$ cat config.mk
export PLATFORM = ihp-sg13g2
export DESIGN_NAME = id_ex_skid_reg_flat
export DESIGN_NICKNAME = d
export VERILOG_FILES = /design/src/rtl/id_ex_skid_reg_if.sv /design/src/rtl/id_ex_skid_reg.sv /design/src/flat_wrapper.sv
export SDC_FILE = /design/constraint.sdc
export NUM_CORES = 1
export LEC_CHECK = 0
export BUFFER_PORTS_ARGS = -buffer_cell sg13g2_buf_2
export CAP_MARGIN = 0
export CORE_MARGIN = 30
export CORE_UTILIZATION = 30
export DETAILED_ROUTE_END_ITERATION = 8
export GPL_TIMING_DRIVEN = 0
export RECOVER_POWER = 100
export SYNTH_ARGS = -nofsm -noshare
export SYNTH_HDL_FRONTEND = slang
export SYNTH_SLANG_ARGS = --single-unit
$ cat constraint.sdc
create_clock -name clk -period 3.9 [get_ports clk]
set_clock_uncertainty 0.15 [all_clocks]
set_input_delay 0.78 -clock clk [delete_from_list [all_inputs] [get_ports clk]]
set_output_delay 0.78 -clock clk [all_outputs]
set_load 0.02 [all_outputs]
$ cat src/rtl/id_ex_skid_reg_if.sv
// ---------------------------------------------------------------------------
// id_ex_skid_reg_if
//
// Bundles the decode-side (in_*) and execute-side (out_*) signals of the
// ID/EX pipeline register.
//
// Modports:
//   master : the environment around the stage. It drives the decode fields,
//            in_valid and out_ready, and observes the EX-side fields,
//            in_ready and occupancy.
//   slave  : the pipeline register itself.
//
// Signals:
//   in_valid / in_ready    decode handshake
//   in_ops                 NUM_OPS operand words, word k at [k*DATA_W +: DATA_W]
//   in_pc, in_instr        program counter and instruction word
//   in_ctrl                packed control bits
//   in_rs1/in_rs2/in_rd    register indices
//   out_valid / out_ready  execute handshake
//   out_*                  held instruction fields (out_ctrl gated by valid)
//   occupancy              number of held entries, 0..2
// ---------------------------------------------------------------------------
interface id_ex_skid_reg_if #(
    parameter int DATA_W  = 64,
    parameter int NUM_OPS = 4,
    parameter int PC_W    = 8,
    parameter int INSTR_W = 32,
    parameter int CTRL_W  = 8,
    parameter int REG_W   = 5
);
    logic                      in_valid;
    logic                      in_ready;
    logic [NUM_OPS*DATA_W-1:0] in_ops;
    logic [PC_W-1:0]           in_pc;
    logic [INSTR_W-1:0]        in_instr;
    logic [CTRL_W-1:0]         in_ctrl;
    logic [REG_W-1:0]          in_rs1;
    logic [REG_W-1:0]          in_rs2;
    logic [REG_W-1:0]          in_rd;

    logic                      out_valid;
    logic                      out_ready;
    logic [NUM_OPS*DATA_W-1:0] out_ops;
    logic [PC_W-1:0]           out_pc;
    logic [INSTR_W-1:0]        out_instr;
    logic [CTRL_W-1:0]         out_ctrl;
    logic [REG_W-1:0]          out_rs1;
    logic [REG_W-1:0]          out_rs2;
    logic [REG_W-1:0]          out_rd;

    logic [1:0]                occupancy;

    modport master (
        output in_valid, in_ops, in_pc, in_instr, in_ctrl, in_rs1, in_rs2, in_rd,
        output out_ready,
        input  in_ready,
        input  out_valid, out_ops, out_pc, out_instr, out_ctrl, out_rs1, out_rs2, out_rd,
        input  occupancy
    );

    modport slave (
        input  in_valid, in_ops, in_pc, in_instr, in_ctrl, in_rs1, in_rs2, in_rd,
        input  out_ready,
        output in_ready,
        output out_valid, out_ops, out_pc, out_instr, out_ctrl, out_rs1, out_rs2, out_rd,
        output occupancy
    );
endinterface

$ cat src/rtl/id_ex_skid_reg.sv
// ---------------------------------------------------------------------------
// id_ex_skid_reg
//
// ID/EX pipeline register with a valid/ready handshake and a two-entry skid
// buffer. The main entry M drives the execute side; the skid entry S catches
// the one instruction that decode can still push in the cycle execute stalls.
// in_ready is the inverse of the skid valid bit, so it comes from a flop and
// has no combinational path from out_ready. Control bits presented to EX are
// forced to zero whenever no valid instruction is held, so write-enables
// never leak into execute.
//
// Ports:
//   clk        clock, all state updates on the rising edge
//   rst        synchronous active-high reset, priority over flush
//   flush      synchronous; drops every held entry and the one being accepted
//   bus        id_ex_skid_reg_if.slave carrying both handshakes and fields
//
// Parameters must match those of the connected interface instance.
// ---------------------------------------------------------------------------
module id_ex_skid_reg #(
    parameter int DATA_W  = 64,
    parameter int NUM_OPS = 4,
    parameter int PC_W    = 8,
    parameter int INSTR_W = 32,
    parameter int CTRL_W  = 8,
    parameter int REG_W   = 5
) (
    input  logic              clk,
    input  logic              rst,
    input  logic              flush,
    id_ex_skid_reg_if.slave   bus
);

    // One held instruction: every field that travels from decode to execute.
    typedef struct packed {
        logic [NUM_OPS*DATA_W-1:0] ops;
        logic [PC_W-1:0]           pc;
        logic [INSTR_W-1:0]        instr;
        logic [CTRL_W-1:0]         ctrl;
        logic [REG_W-1:0]          rs1;
        logic [REG_W-1:0]          rs2;
        logic [REG_W-1:0]          rd;
    } entry_t;

    entry_t m_q;    // main entry, drives the outputs
    entry_t s_q;    // skid entry
    logic   mv_q;   // main entry valid
    logic   sv_q;   // skid entry valid

    entry_t in_entry;
    logic   accept;
    logic   issue;
    logic   m_free;

    assign in_entry = '{
        ops:   bus.in_ops,
        pc:    bus.in_pc,
        instr: bus.in_instr,
        ctrl:  bus.in_ctrl,
        rs1:   bus.in_rs1,
        rs2:   bus.in_rs2,
        rd:    bus.in_rd
    };

    // in_ready depends only on the skid flop, never on out_ready.
    assign bus.in_ready = ~sv_q;

    assign accept = bus.in_valid & ~sv_q;
    assign issue  = mv_q & bus.out_ready;

    // M can take a new value when empty or when it is leaving this cycle.
    assign m_free = ~mv_q | issue;

    always_ff @(posedge clk) begin
        // NOTE: state flops use non-blocking assignments so every register
        // samples the pre-edge values, independent of statement order.
        if (rst) begin
            // NOTE: the data entries are cleared too so every output reads
            // zero out of reset; these are two entries, not a memory array.
            mv_q <= 1'b0;
            sv_q <= 1'b0;
            m_q  <= '0;
            s_q  <= '0;
        end else if (flush) begin
            // Data fields may keep stale contents; only validity is dropped.
            mv_q <= 1'b0;
            sv_q <= 1'b0;
        end else if (m_free) begin
            if (sv_q) begin
                // Drain skid first to keep strict FIFO order; accept is
                // impossible here because in_ready is low.
                m_q  <= s_q;
                mv_q <= 1'b1;
                sv_q <= 1'b0;
            end else if (accept) begin
                m_q  <= in_entry;
                mv_q <= 1'b1;
            end else begin
                mv_q <= 1'b0;
            end
        end else if (accept) begin
            // M is stalled: the instruction accepted this cycle parks in S.
            s_q  <= in_entry;
            sv_q <= 1'b1;
        end
    end

    assign bus.out_valid = mv_q;
    assign bus.out_ops   = m_q.ops;
    assign bus.out_pc    = m_q.pc;
    assign bus.out_instr = m_q.instr;
    assign bus.out_rs1   = m_q.rs1;
    assign bus.out_rs2   = m_q.rs2;
    assign bus.out_rd    = m_q.rd;

    // Combinational gating so ctrl is zero in the very cycle valid is low.
    assign bus.out_ctrl  = mv_q ? m_q.ctrl : '0;

    assign bus.occupancy = {1'b0, mv_q} + {1'b0, sv_q};

endmodule
$ cat src/flat_wrapper.sv
// flat-port wrapper written by rule: the top's interface ports become plain ports
module id_ex_skid_reg_flat 
#(
    parameter int DATA_W  = 64,
    parameter int NUM_OPS = 4,
    parameter int PC_W    = 8,
    parameter int INSTR_W = 32,
    parameter int CTRL_W  = 8,
    parameter int REG_W   = 5
)
  (clk, rst, flush, bus_in_valid, bus_in_ops, bus_in_pc, bus_in_instr, bus_in_ctrl, bus_in_rs1, bus_in_rs2, bus_in_rd, bus_out_ready, bus_in_ready, bus_out_valid, bus_out_ops, bus_out_pc, bus_out_instr, bus_out_ctrl, bus_out_rs1, bus_out_rs2, bus_out_rd, bus_occupancy);
  id_ex_skid_reg_if #(.DATA_W(DATA_W), .NUM_OPS(NUM_OPS), .PC_W(PC_W), .INSTR_W(INSTR_W), .CTRL_W(CTRL_W), .REG_W(REG_W)) bus_i ();
  input  logic clk;
  input  logic rst;
  input  logic flush;
  input wire logic [$bits(bus_i.in_valid)-1:0] bus_in_valid;
  input wire logic [$bits(bus_i.in_ops)-1:0] bus_in_ops;
  input wire logic [$bits(bus_i.in_pc)-1:0] bus_in_pc;
  input wire logic [$bits(bus_i.in_instr)-1:0] bus_in_instr;
  input wire logic [$bits(bus_i.in_ctrl)-1:0] bus_in_ctrl;
  input wire logic [$bits(bus_i.in_rs1)-1:0] bus_in_rs1;
  input wire logic [$bits(bus_i.in_rs2)-1:0] bus_in_rs2;
  input wire logic [$bits(bus_i.in_rd)-1:0] bus_in_rd;
  input wire logic [$bits(bus_i.out_ready)-1:0] bus_out_ready;
  output wire logic [$bits(bus_i.in_ready)-1:0] bus_in_ready;
  output wire logic [$bits(bus_i.out_valid)-1:0] bus_out_valid;
  output wire logic [$bits(bus_i.out_ops)-1:0] bus_out_ops;
  output wire logic [$bits(bus_i.out_pc)-1:0] bus_out_pc;
  output wire logic [$bits(bus_i.out_instr)-1:0] bus_out_instr;
  output wire logic [$bits(bus_i.out_ctrl)-1:0] bus_out_ctrl;
  output wire logic [$bits(bus_i.out_rs1)-1:0] bus_out_rs1;
  output wire logic [$bits(bus_i.out_rs2)-1:0] bus_out_rs2;
  output wire logic [$bits(bus_i.out_rd)-1:0] bus_out_rd;
  output wire logic [$bits(bus_i.occupancy)-1:0] bus_occupancy;
  assign bus_i.in_valid = bus_in_valid;
  assign bus_i.in_ops = bus_in_ops;
  assign bus_i.in_pc = bus_in_pc;
  assign bus_i.in_instr = bus_in_instr;
  assign bus_i.in_ctrl = bus_in_ctrl;
  assign bus_i.in_rs1 = bus_in_rs1;
  assign bus_i.in_rs2 = bus_in_rs2;
  assign bus_i.in_rd = bus_in_rd;
  assign bus_i.out_ready = bus_out_ready;
  assign bus_in_ready = bus_i.in_ready;
  assign bus_out_valid = bus_i.out_valid;
  assign bus_out_ops = bus_i.out_ops;
  assign bus_out_pc = bus_i.out_pc;
  assign bus_out_instr = bus_i.out_instr;
  assign bus_out_ctrl = bus_i.out_ctrl;
  assign bus_out_rs1 = bus_i.out_rs1;
  assign bus_out_rs2 = bus_i.out_rs2;
  assign bus_out_rd = bus_i.out_rd;
  assign bus_occupancy = bus_i.occupancy;
  id_ex_skid_reg #(.DATA_W(DATA_W), .NUM_OPS(NUM_OPS), .PC_W(PC_W), .INSTR_W(INSTR_W), .CTRL_W(CTRL_W), .REG_W(REG_W)) u_core (.clk(clk), .rst(rst), .flush(flush), .bus(bus_i));
endmodule
==> results of run 1 <==
-- state kept, by name (all words and copies together), names as in the netlist --
register and count:
u_core.bus.out_rs1 5, u_core.m_q 8, u_core.bus.out_rd 5, u_core.bus.out_pc 8, u_core.bus.out_rs2 5, u_core.bus.out_instr 32, u_core.bus.out_ops 256, u_core.sv_q 1
u_core.bus.out_valid 1, u_core.s_q 319
-- worst register-to-register path, stage by stage, from the launching register on --
cell	delay, ps
dfrbpq_1	180
buf_8	90
or2_1	110
nand3b_1	50
buf_1	180
buf_1	390
buf_1	240
buf_1	310
buf_1	190
buf_1	260
mux2_1	230
-- placed cells by master (no fill, tap or decap), drive strengths merged --
| master | count |
|---|---|
| a21oi | 320 |
| and2 | 9 |
| buf | 1617 |
| dfrbpq | 640 |
| dlygate4sd2 | 3 |
| inv | 2 |
| mux2 | 638 |
| nand2 | 319 |
| nand2b | 320 |
| nand3b | 1 |
| nor2 | 1 |
| nor2b | 957 |
| nor3 | 1 |
| nor4 | 1 |
| or2 | 2 |
| tiehi | 640 |
| xor2 | 1 |
-- worst max path at each step --
stage                  endpoint
2_1_floorplan    u_core.s_q[23]
3_3_place_gp    u_core.s_q[263]
3_5_place_dp   bus_occupancy[0]
4_1_cts        bus_occupancy[0]
5_1_grt        bus_occupancy[0]
6_report       bus_occupancy[0]
-- cell type report --
type,count,area (µm²),share of cell area (%)
clock buffer,97,4400,5.358
timing repair buffer,922,7276,8.860
multi-input combinational,2570,28540,34.76
tie,640,4645,5.656
buffer,601,5893,7.176
inverter,2,10.89,0.01326
sequential,640,31350,38.18
-- logic make-up after synthesis --
kind of cell    Yosys count  synth area share (%)
buf+inv                 603                 9.465
simple gates           1611                 21.24
compound gates          320                 4.387
other cells               1               0.01097
mux                     638                 17.49
xor+xnor                  1               0.02194
flops                   640                 47.38
-- power groups by stage --
| stage | clock, mW | combinational, mW | sequential [mW] |
|---|---|---|---|
| floorplan | 0 | 0.859 | 9.24 |
| global placement | 0 | 1.32 | 9.26 |
| detailed placement | 0 | 1.39 | 9.26 |
| CTS | 5.73 | 1.40 | 9.19 |
| global route | 5.99 | 1.47 | 9.20 |
| finish | 5.65 | 1.34 | 9.19 |
-- layer usage --
metal / part of all wire (%) / vias up / global-route usage (%) / wire (µm)
Metal5: 0.049 / - / 0 / 89
Metal1: - / 15260 / - / -
Metal2: 47 / 13010 / 17.18 / 84870
Metal3: 52 / 233 / 15.59 / 94690
Metal4: 0.89 / 10 / 0.07806 / 1613
==> results.py, run 1 <==
metrics = {
    "placed_design": {
        "placed_cells": 5375,
        "place_congestion": 0.5960,
        "placed_area_mm2": 0.07867,
        "port-buffer-count": 645,
        "pre_cts_ws_ps": 721.7,
        "dp_hpwl_um": 151200,
    },
    "floorplanning": {
        "die_h_um": 529.7,
        "die-area_mm2": 0.2805,
        "ios": 647,
        "rows": 124,
        "start_util_pct": 30.10,
        "taps": 0,
        "core_area_mm2": 0.2198,
        "die_w_um": 529.7,
    },
    "worst_hold_path": {
        "hold_class": "reg -> reg",
        "hold_end": "u_core.bus.out_ops[87]",
        "holdPathStages": 2,
        "worstHoldStart": "u_core.bus.out_ops[87]",
    },
    "power": {
        "seq_power_share_pct": 56.8,
        "p_int_mw": 13.37,
        "swShare_pct": 17.34,
        "pwr-share-clk_pct": 34.9,
        "p_per_area_mw_per_mm2": 197.0,
        "design_power_total_mw": 16.18,
        "power_frac_comb_pct": 8.3,
        "switching_power_mw": 2.805,
        "vdd_drop_max_mv": 5.825,
        "p_leak_nw": 9027,
    },
    "yosys": {
        "ys.flop_type": "dfrbpq_1",
        "synthTopCellsByArea": "dfrbpq_1, mux2_1, nor2b_1, a21oi_1, nand2b_1",
        "ys_types": 21,
        "ys_warn_count": 1,
        "syn_area_per_cell_um2": 17.35,
        "yosysSeqAreaShare_pct": 47.38,
        "synth_top_area_share_pct": 47.38,
        "syn_area_mm2": 0.06617,
        "synth_cells": 3814,
        "yosysTopAreaCell": "dfrbpq_1",
        "synth_common_cells": "nor2b_1, dfrbpq_1, mux2_1",
        "yosysMostFrequentCell": "nor2b_1",
        "ys_ff_latch": 640,
    },
    "drt": {
        "routedWlPerCell_um": 33.13,
        "drtIter0Drc": 1077,
        "drc": 0,
        "viasPerCell": 5.210,
        "dr_total_vias": 28510,
        "firstDrtPassIters": 5,
        "postRouteAntennaNets": 0,
        "wirelength_um": 181300,
    },
    "clock_tree": {
        "clock_path_buffers": 3,
        "clk_latency_ps": 350,
        "cts_buffers": 97,
        "cts_max_level": 4,
        "clk_pin_slew_worst_paths_ps": 20,
        "cts_sinks": 640,
        "post_cts_resized": 0,
        "cts_hold_buf": 0,
        "cts_tree": "built",
        "cts-root-buf": "buf_16",
        "postCtsSetupBuffers": 0,
    },
    "final_layout": {
        "drive_gt1_share_pct": 10.31,
        "layoutNonFillerInstCount": 5472,
        "fin_nets": 5798,
        "fillers": 14080,
        "area_delta_synth_final_pct": 24.10,
        "postLayoutCellArea_mm2": 0.08212,
        "antenna-diode-count": 0,
        "post-route-util_pct": 37.36,
    },
    "sta": {
        "rsz0062_at_grt": "false",
        "tightest_slew_ps": 426.0,
        "min_period_ps": 3423,
        "fanout_violations": 1,
        "finalWorstSetupSlack_ps": 476.8,
        "tns_ps": 0,
        "setup_viol": 0,
        "slew_violations": 0,
        "finalHoldViolCount": 0,
        "relSlewSlack_pct": 83.01,
        "holdWs_ps": 228.1,
        "fin_crit_sh_pct": 87.77,
        "fmax_ghz": 0.2921,
    },
    "setup_path": {
        "critPathTopFamily": "buffers and inverters",
        "arrival_ps": 2490,
        "cp.required_ps": 2970,
        "cp-start-kind": "register",
        "cp_common_cell": "buf_1",
        "cp.depth": 9,
        "path_buf_inv": 8,
        "reg2regPathDepth": 10,
        "critPathKind": "reg -> out",
        "reg2reg_slack_ps": 1400,
        "worstPathCellList": "buf_8, buf_8, buf_1, buf_8, buf_1, buf_1, buf_1, xor2_1, buf_2",
        "reg2reg_from": "u_core.sv_q",
        "slowest_delay_ps": 350,
        "cp-end-kind": "output pin",
        "crit_path_top_delay_cell": "buf_1",
        "r2r_end": "u_core.bus.out_rd[1]",
        "crit_start": "u_core.sv_q",
        "cp_max_fo": 8,
    },
    "status": {
        "violations": "max-fanout violations",
        "status": "complete, but fails checks",
    },
    "grt": {
        "grt_pass1_vias": 31190,
        "grt_max_degree": 17,
        "antenna_found_initial": 3,
        "grt_pass1_wl_um": 254800,
        "overflow": 0,
        "gr-usage-all-layers_pct": 8.200,
    },
    "flow_run": {
        "drv_cap": 0,
    },
}
(Power assumes the default switching activity.)
==> run 2, diff against run 1 <==
--- a/config.mk
+++ b/config.mk
@@ -7,7 +7,7 @@
 export LEC_CHECK = 0
 export BUFFER_PORTS_ARGS = -buffer_cell sg13g2_buf_2
 export CAP_MARGIN = 0
-export CORE_MARGIN = 30
+export CORE_MARGIN = 20
 export CORE_UTILIZATION = 30
 export DETAILED_ROUTE_END_ITERATION = 8
 export GPL_TIMING_DRIVEN = 0
==> results.py, run 2 (same netlist as run 1, synthesis figures left out) <==
metrics = {
    "clock_tree": {
        "cts-root-buf": "buf_16",
        "cts_buffers": 98,
        "clk_pin_slew_worst_paths_ps": 30,
        "clk_latency_ps": 390,
        "postCtsSetupBuffers": 0,
        "cts_tree": "built",
        "cts_sinks": 640,
        "cts_max_level": 4,
        "cts_hold_buf": 0,
        "clock_path_buffers": 3,
    },
    "setup_path": {
        "worstPathCellList": "buf_1, buf_8, buf_2, buf_8, buf_1, buf_2, buf_1, xor2_1, buf_1",
        "cp-end-kind": "output pin",
        "cp_common_cell": "buf_1",
        "critPathKind": "reg -> out",
        "crit_path_top_delay_cell": "buf_1",
        "arrival_ps": 2380,
        "path_buf_inv": 8,
        "cp.required_ps": 2970,
        "cp_max_fo": 8,
        "slowest_delay_ps": 280,
        "critPathTopFamily": "buffers and inverters",
        "cp-start-kind": "register",
    },
    "final_layout": {
        "fillers": 13950,
        "postLayoutCellArea_mm2": 0.08246,
        "area_delta_synth_final_pct": 24.61,
        "final_cell_mix": "buf_1, nor2b_1, dfrbpq_1, tiehi, mux2_1",
        "regArea_mm2": 0.03135,
        "multi_input_area_mm2": 0.02853,
        "drive_gt1_share_pct": 10.18,
        "top_register": "u_core.s_q",
        "final_common_cell": "buf_1",
        "post-route-util_pct": 37.78,
        "layoutNonFillerInstCount": 5491,
        "fin_nets": 5799,
        "largest_reg_flops": 319,
    },
    "drt": {
        "viasPerCell": 5.223,
        "drtIter0Drc": 1049,
        "postRouteAntennaNets": 0,
        "dr_total_vias": 28680,
        "wirelength_um": 176600,
        "dr_wl_metal3_um": 83050,
        "drc": 0,
        "drt-metal2-wl_um": 91360,
        "routedWlPerCell_um": 32.16,
        "dr_wl_metal4_um": 2120,
        "firstDrtPassIters": 4,
    },
    "power": {
        "p_leak_nw": 8904,
        "vdd_drop_max_mv": 3.767,
        "p_per_area_mw_per_mm2": 205.8,
    },
    "placed_design": {
        "port-buffer-count": 645,
        "placed_cells": 5375,
        "placed_area_mm2": 0.07867,
        "dp_hpwl_um": 145100,
        "place_congestion": 0.5549,
    },
    "sta": {
        "fin_crit_sh_pct": 84.91,
        "fanout_violations": 1,
        "finalHoldViolCount": 0,
        "tightest_slew_ps": 536.3,
        "setup_viol": 0,
        "rsz0062_at_grt": "false",
        "tns_ps": 0,
        "fmax_ghz": 0.3020,
        "slew_violations": 0,
        "holdWs_ps": 214.3,
        "relSlewSlack_pct": 78.61,
        "min_period_ps": 3312,
    },
    "grt": {
        "grt_max_degree": 17,
        "grt_pass1_wl_um": 249800,
        "gr-usage-all-layers_pct": 8.572,
        "overflow": 0,
        "antenna_found_initial": 5,
        "grt_pass1_vias": 31030,
    },
    "floorplanning": {
        "ios": 647,
        "taps": 0,
        "die-area_mm2": 0.2597,
        "die_w_um": 509.7,
        "start_util_pct": 30.32,
        "rows": 123,
        "die_h_um": 509.7,
        "core_area_mm2": 0.2183,
    },
    "status": {
        "violations": "max-fanout violations",
        "status": "complete, but fails checks",
    },
    "flow_run": {
        "drv_cap": 0,
    },
    "worst_hold_path": {
        "hold_class": "reg -> reg",
    },
}
-- run 2: changes by cell type in the layout (fill, tap and decap cells not counted), moves of 2 or more --
cell,before,now
buf_4,24,18
buf_16,109,118
dlygate4sd3_1,0,3
buf_8,47,39
dlygate4sd2_1,3,5
buf_1,1054,1071
-- run 2: metrics by stage --
| step | worst slack [ps] | total power [mW] |
|---|---|---|
| after global placement | 1653 | 10.59 |
| after detailed placement | 657.5 | 10.65 |
| after global routing | 111.4 | 17.45 |
| after CTS | 197.1 | 17.09 |
| after floorplan | 2099 | 10.10 |
| final | 588.4 | 16.97 |
-- run 2: cell type report --
cell class                 instances  share of cell area, %
timing repair buffer             922                  8.828
multi-input combinational       2570                  34.60
clock buffer                     114                  6.271
inverter                           2                0.01320
tie                              640                  5.633
antenna                            1               0.006601
buffer                           601                  6.612
clock inverter                     1               0.008802
sequential                       640                  38.02
-- run 2: timing repair --
action	CTS	global route
gates resized for setup	0	1
hold endpoints to repair	0	0
setup endpoints to repair	0	1
-- run 2: layer usage --
metal   track usage, %  up-vias  share of wire (%)
Metal1               -    15290                  -
Metal2           19.83    13080                 52
Metal3           14.80      311                 47
Metal4         0.08290        6                1.2
Metal5               0        -              0.035
-- run 2: worst min-delay path, delay by kind of cell, from the launching register on --
kind,cells,cell delay (ps)
and+or+nand+nor,1,40
DFF,1,170
muxes,1,100
AOI/OAI and AO/OA,1,60
-- run 2: power breakdown --
part,switching (mW),internal (mW)
sequential,0.0581,9.13
combinational,0.713,0.612
clock,2.20,4.24
-- run 2: worst paths after layout --
| check | slack (ps) | endpoint | start | cells past startpoint |
|---|---|---|---|---|
| hold reg to reg | 210 | u_core.bus.out_ops[133] | u_core.s_q[196] | 3 |
| hold / removal | 210 | u_core.bus.out_ops[133] | u_core.s_q[196] | 3 |
| setup reg to reg | 820 | u_core.s_q[275] | u_core.bus.out_valid | 8 |
| setup / recovery | 590 | bus_occupancy[0] | u_core.sv_q | 9 |
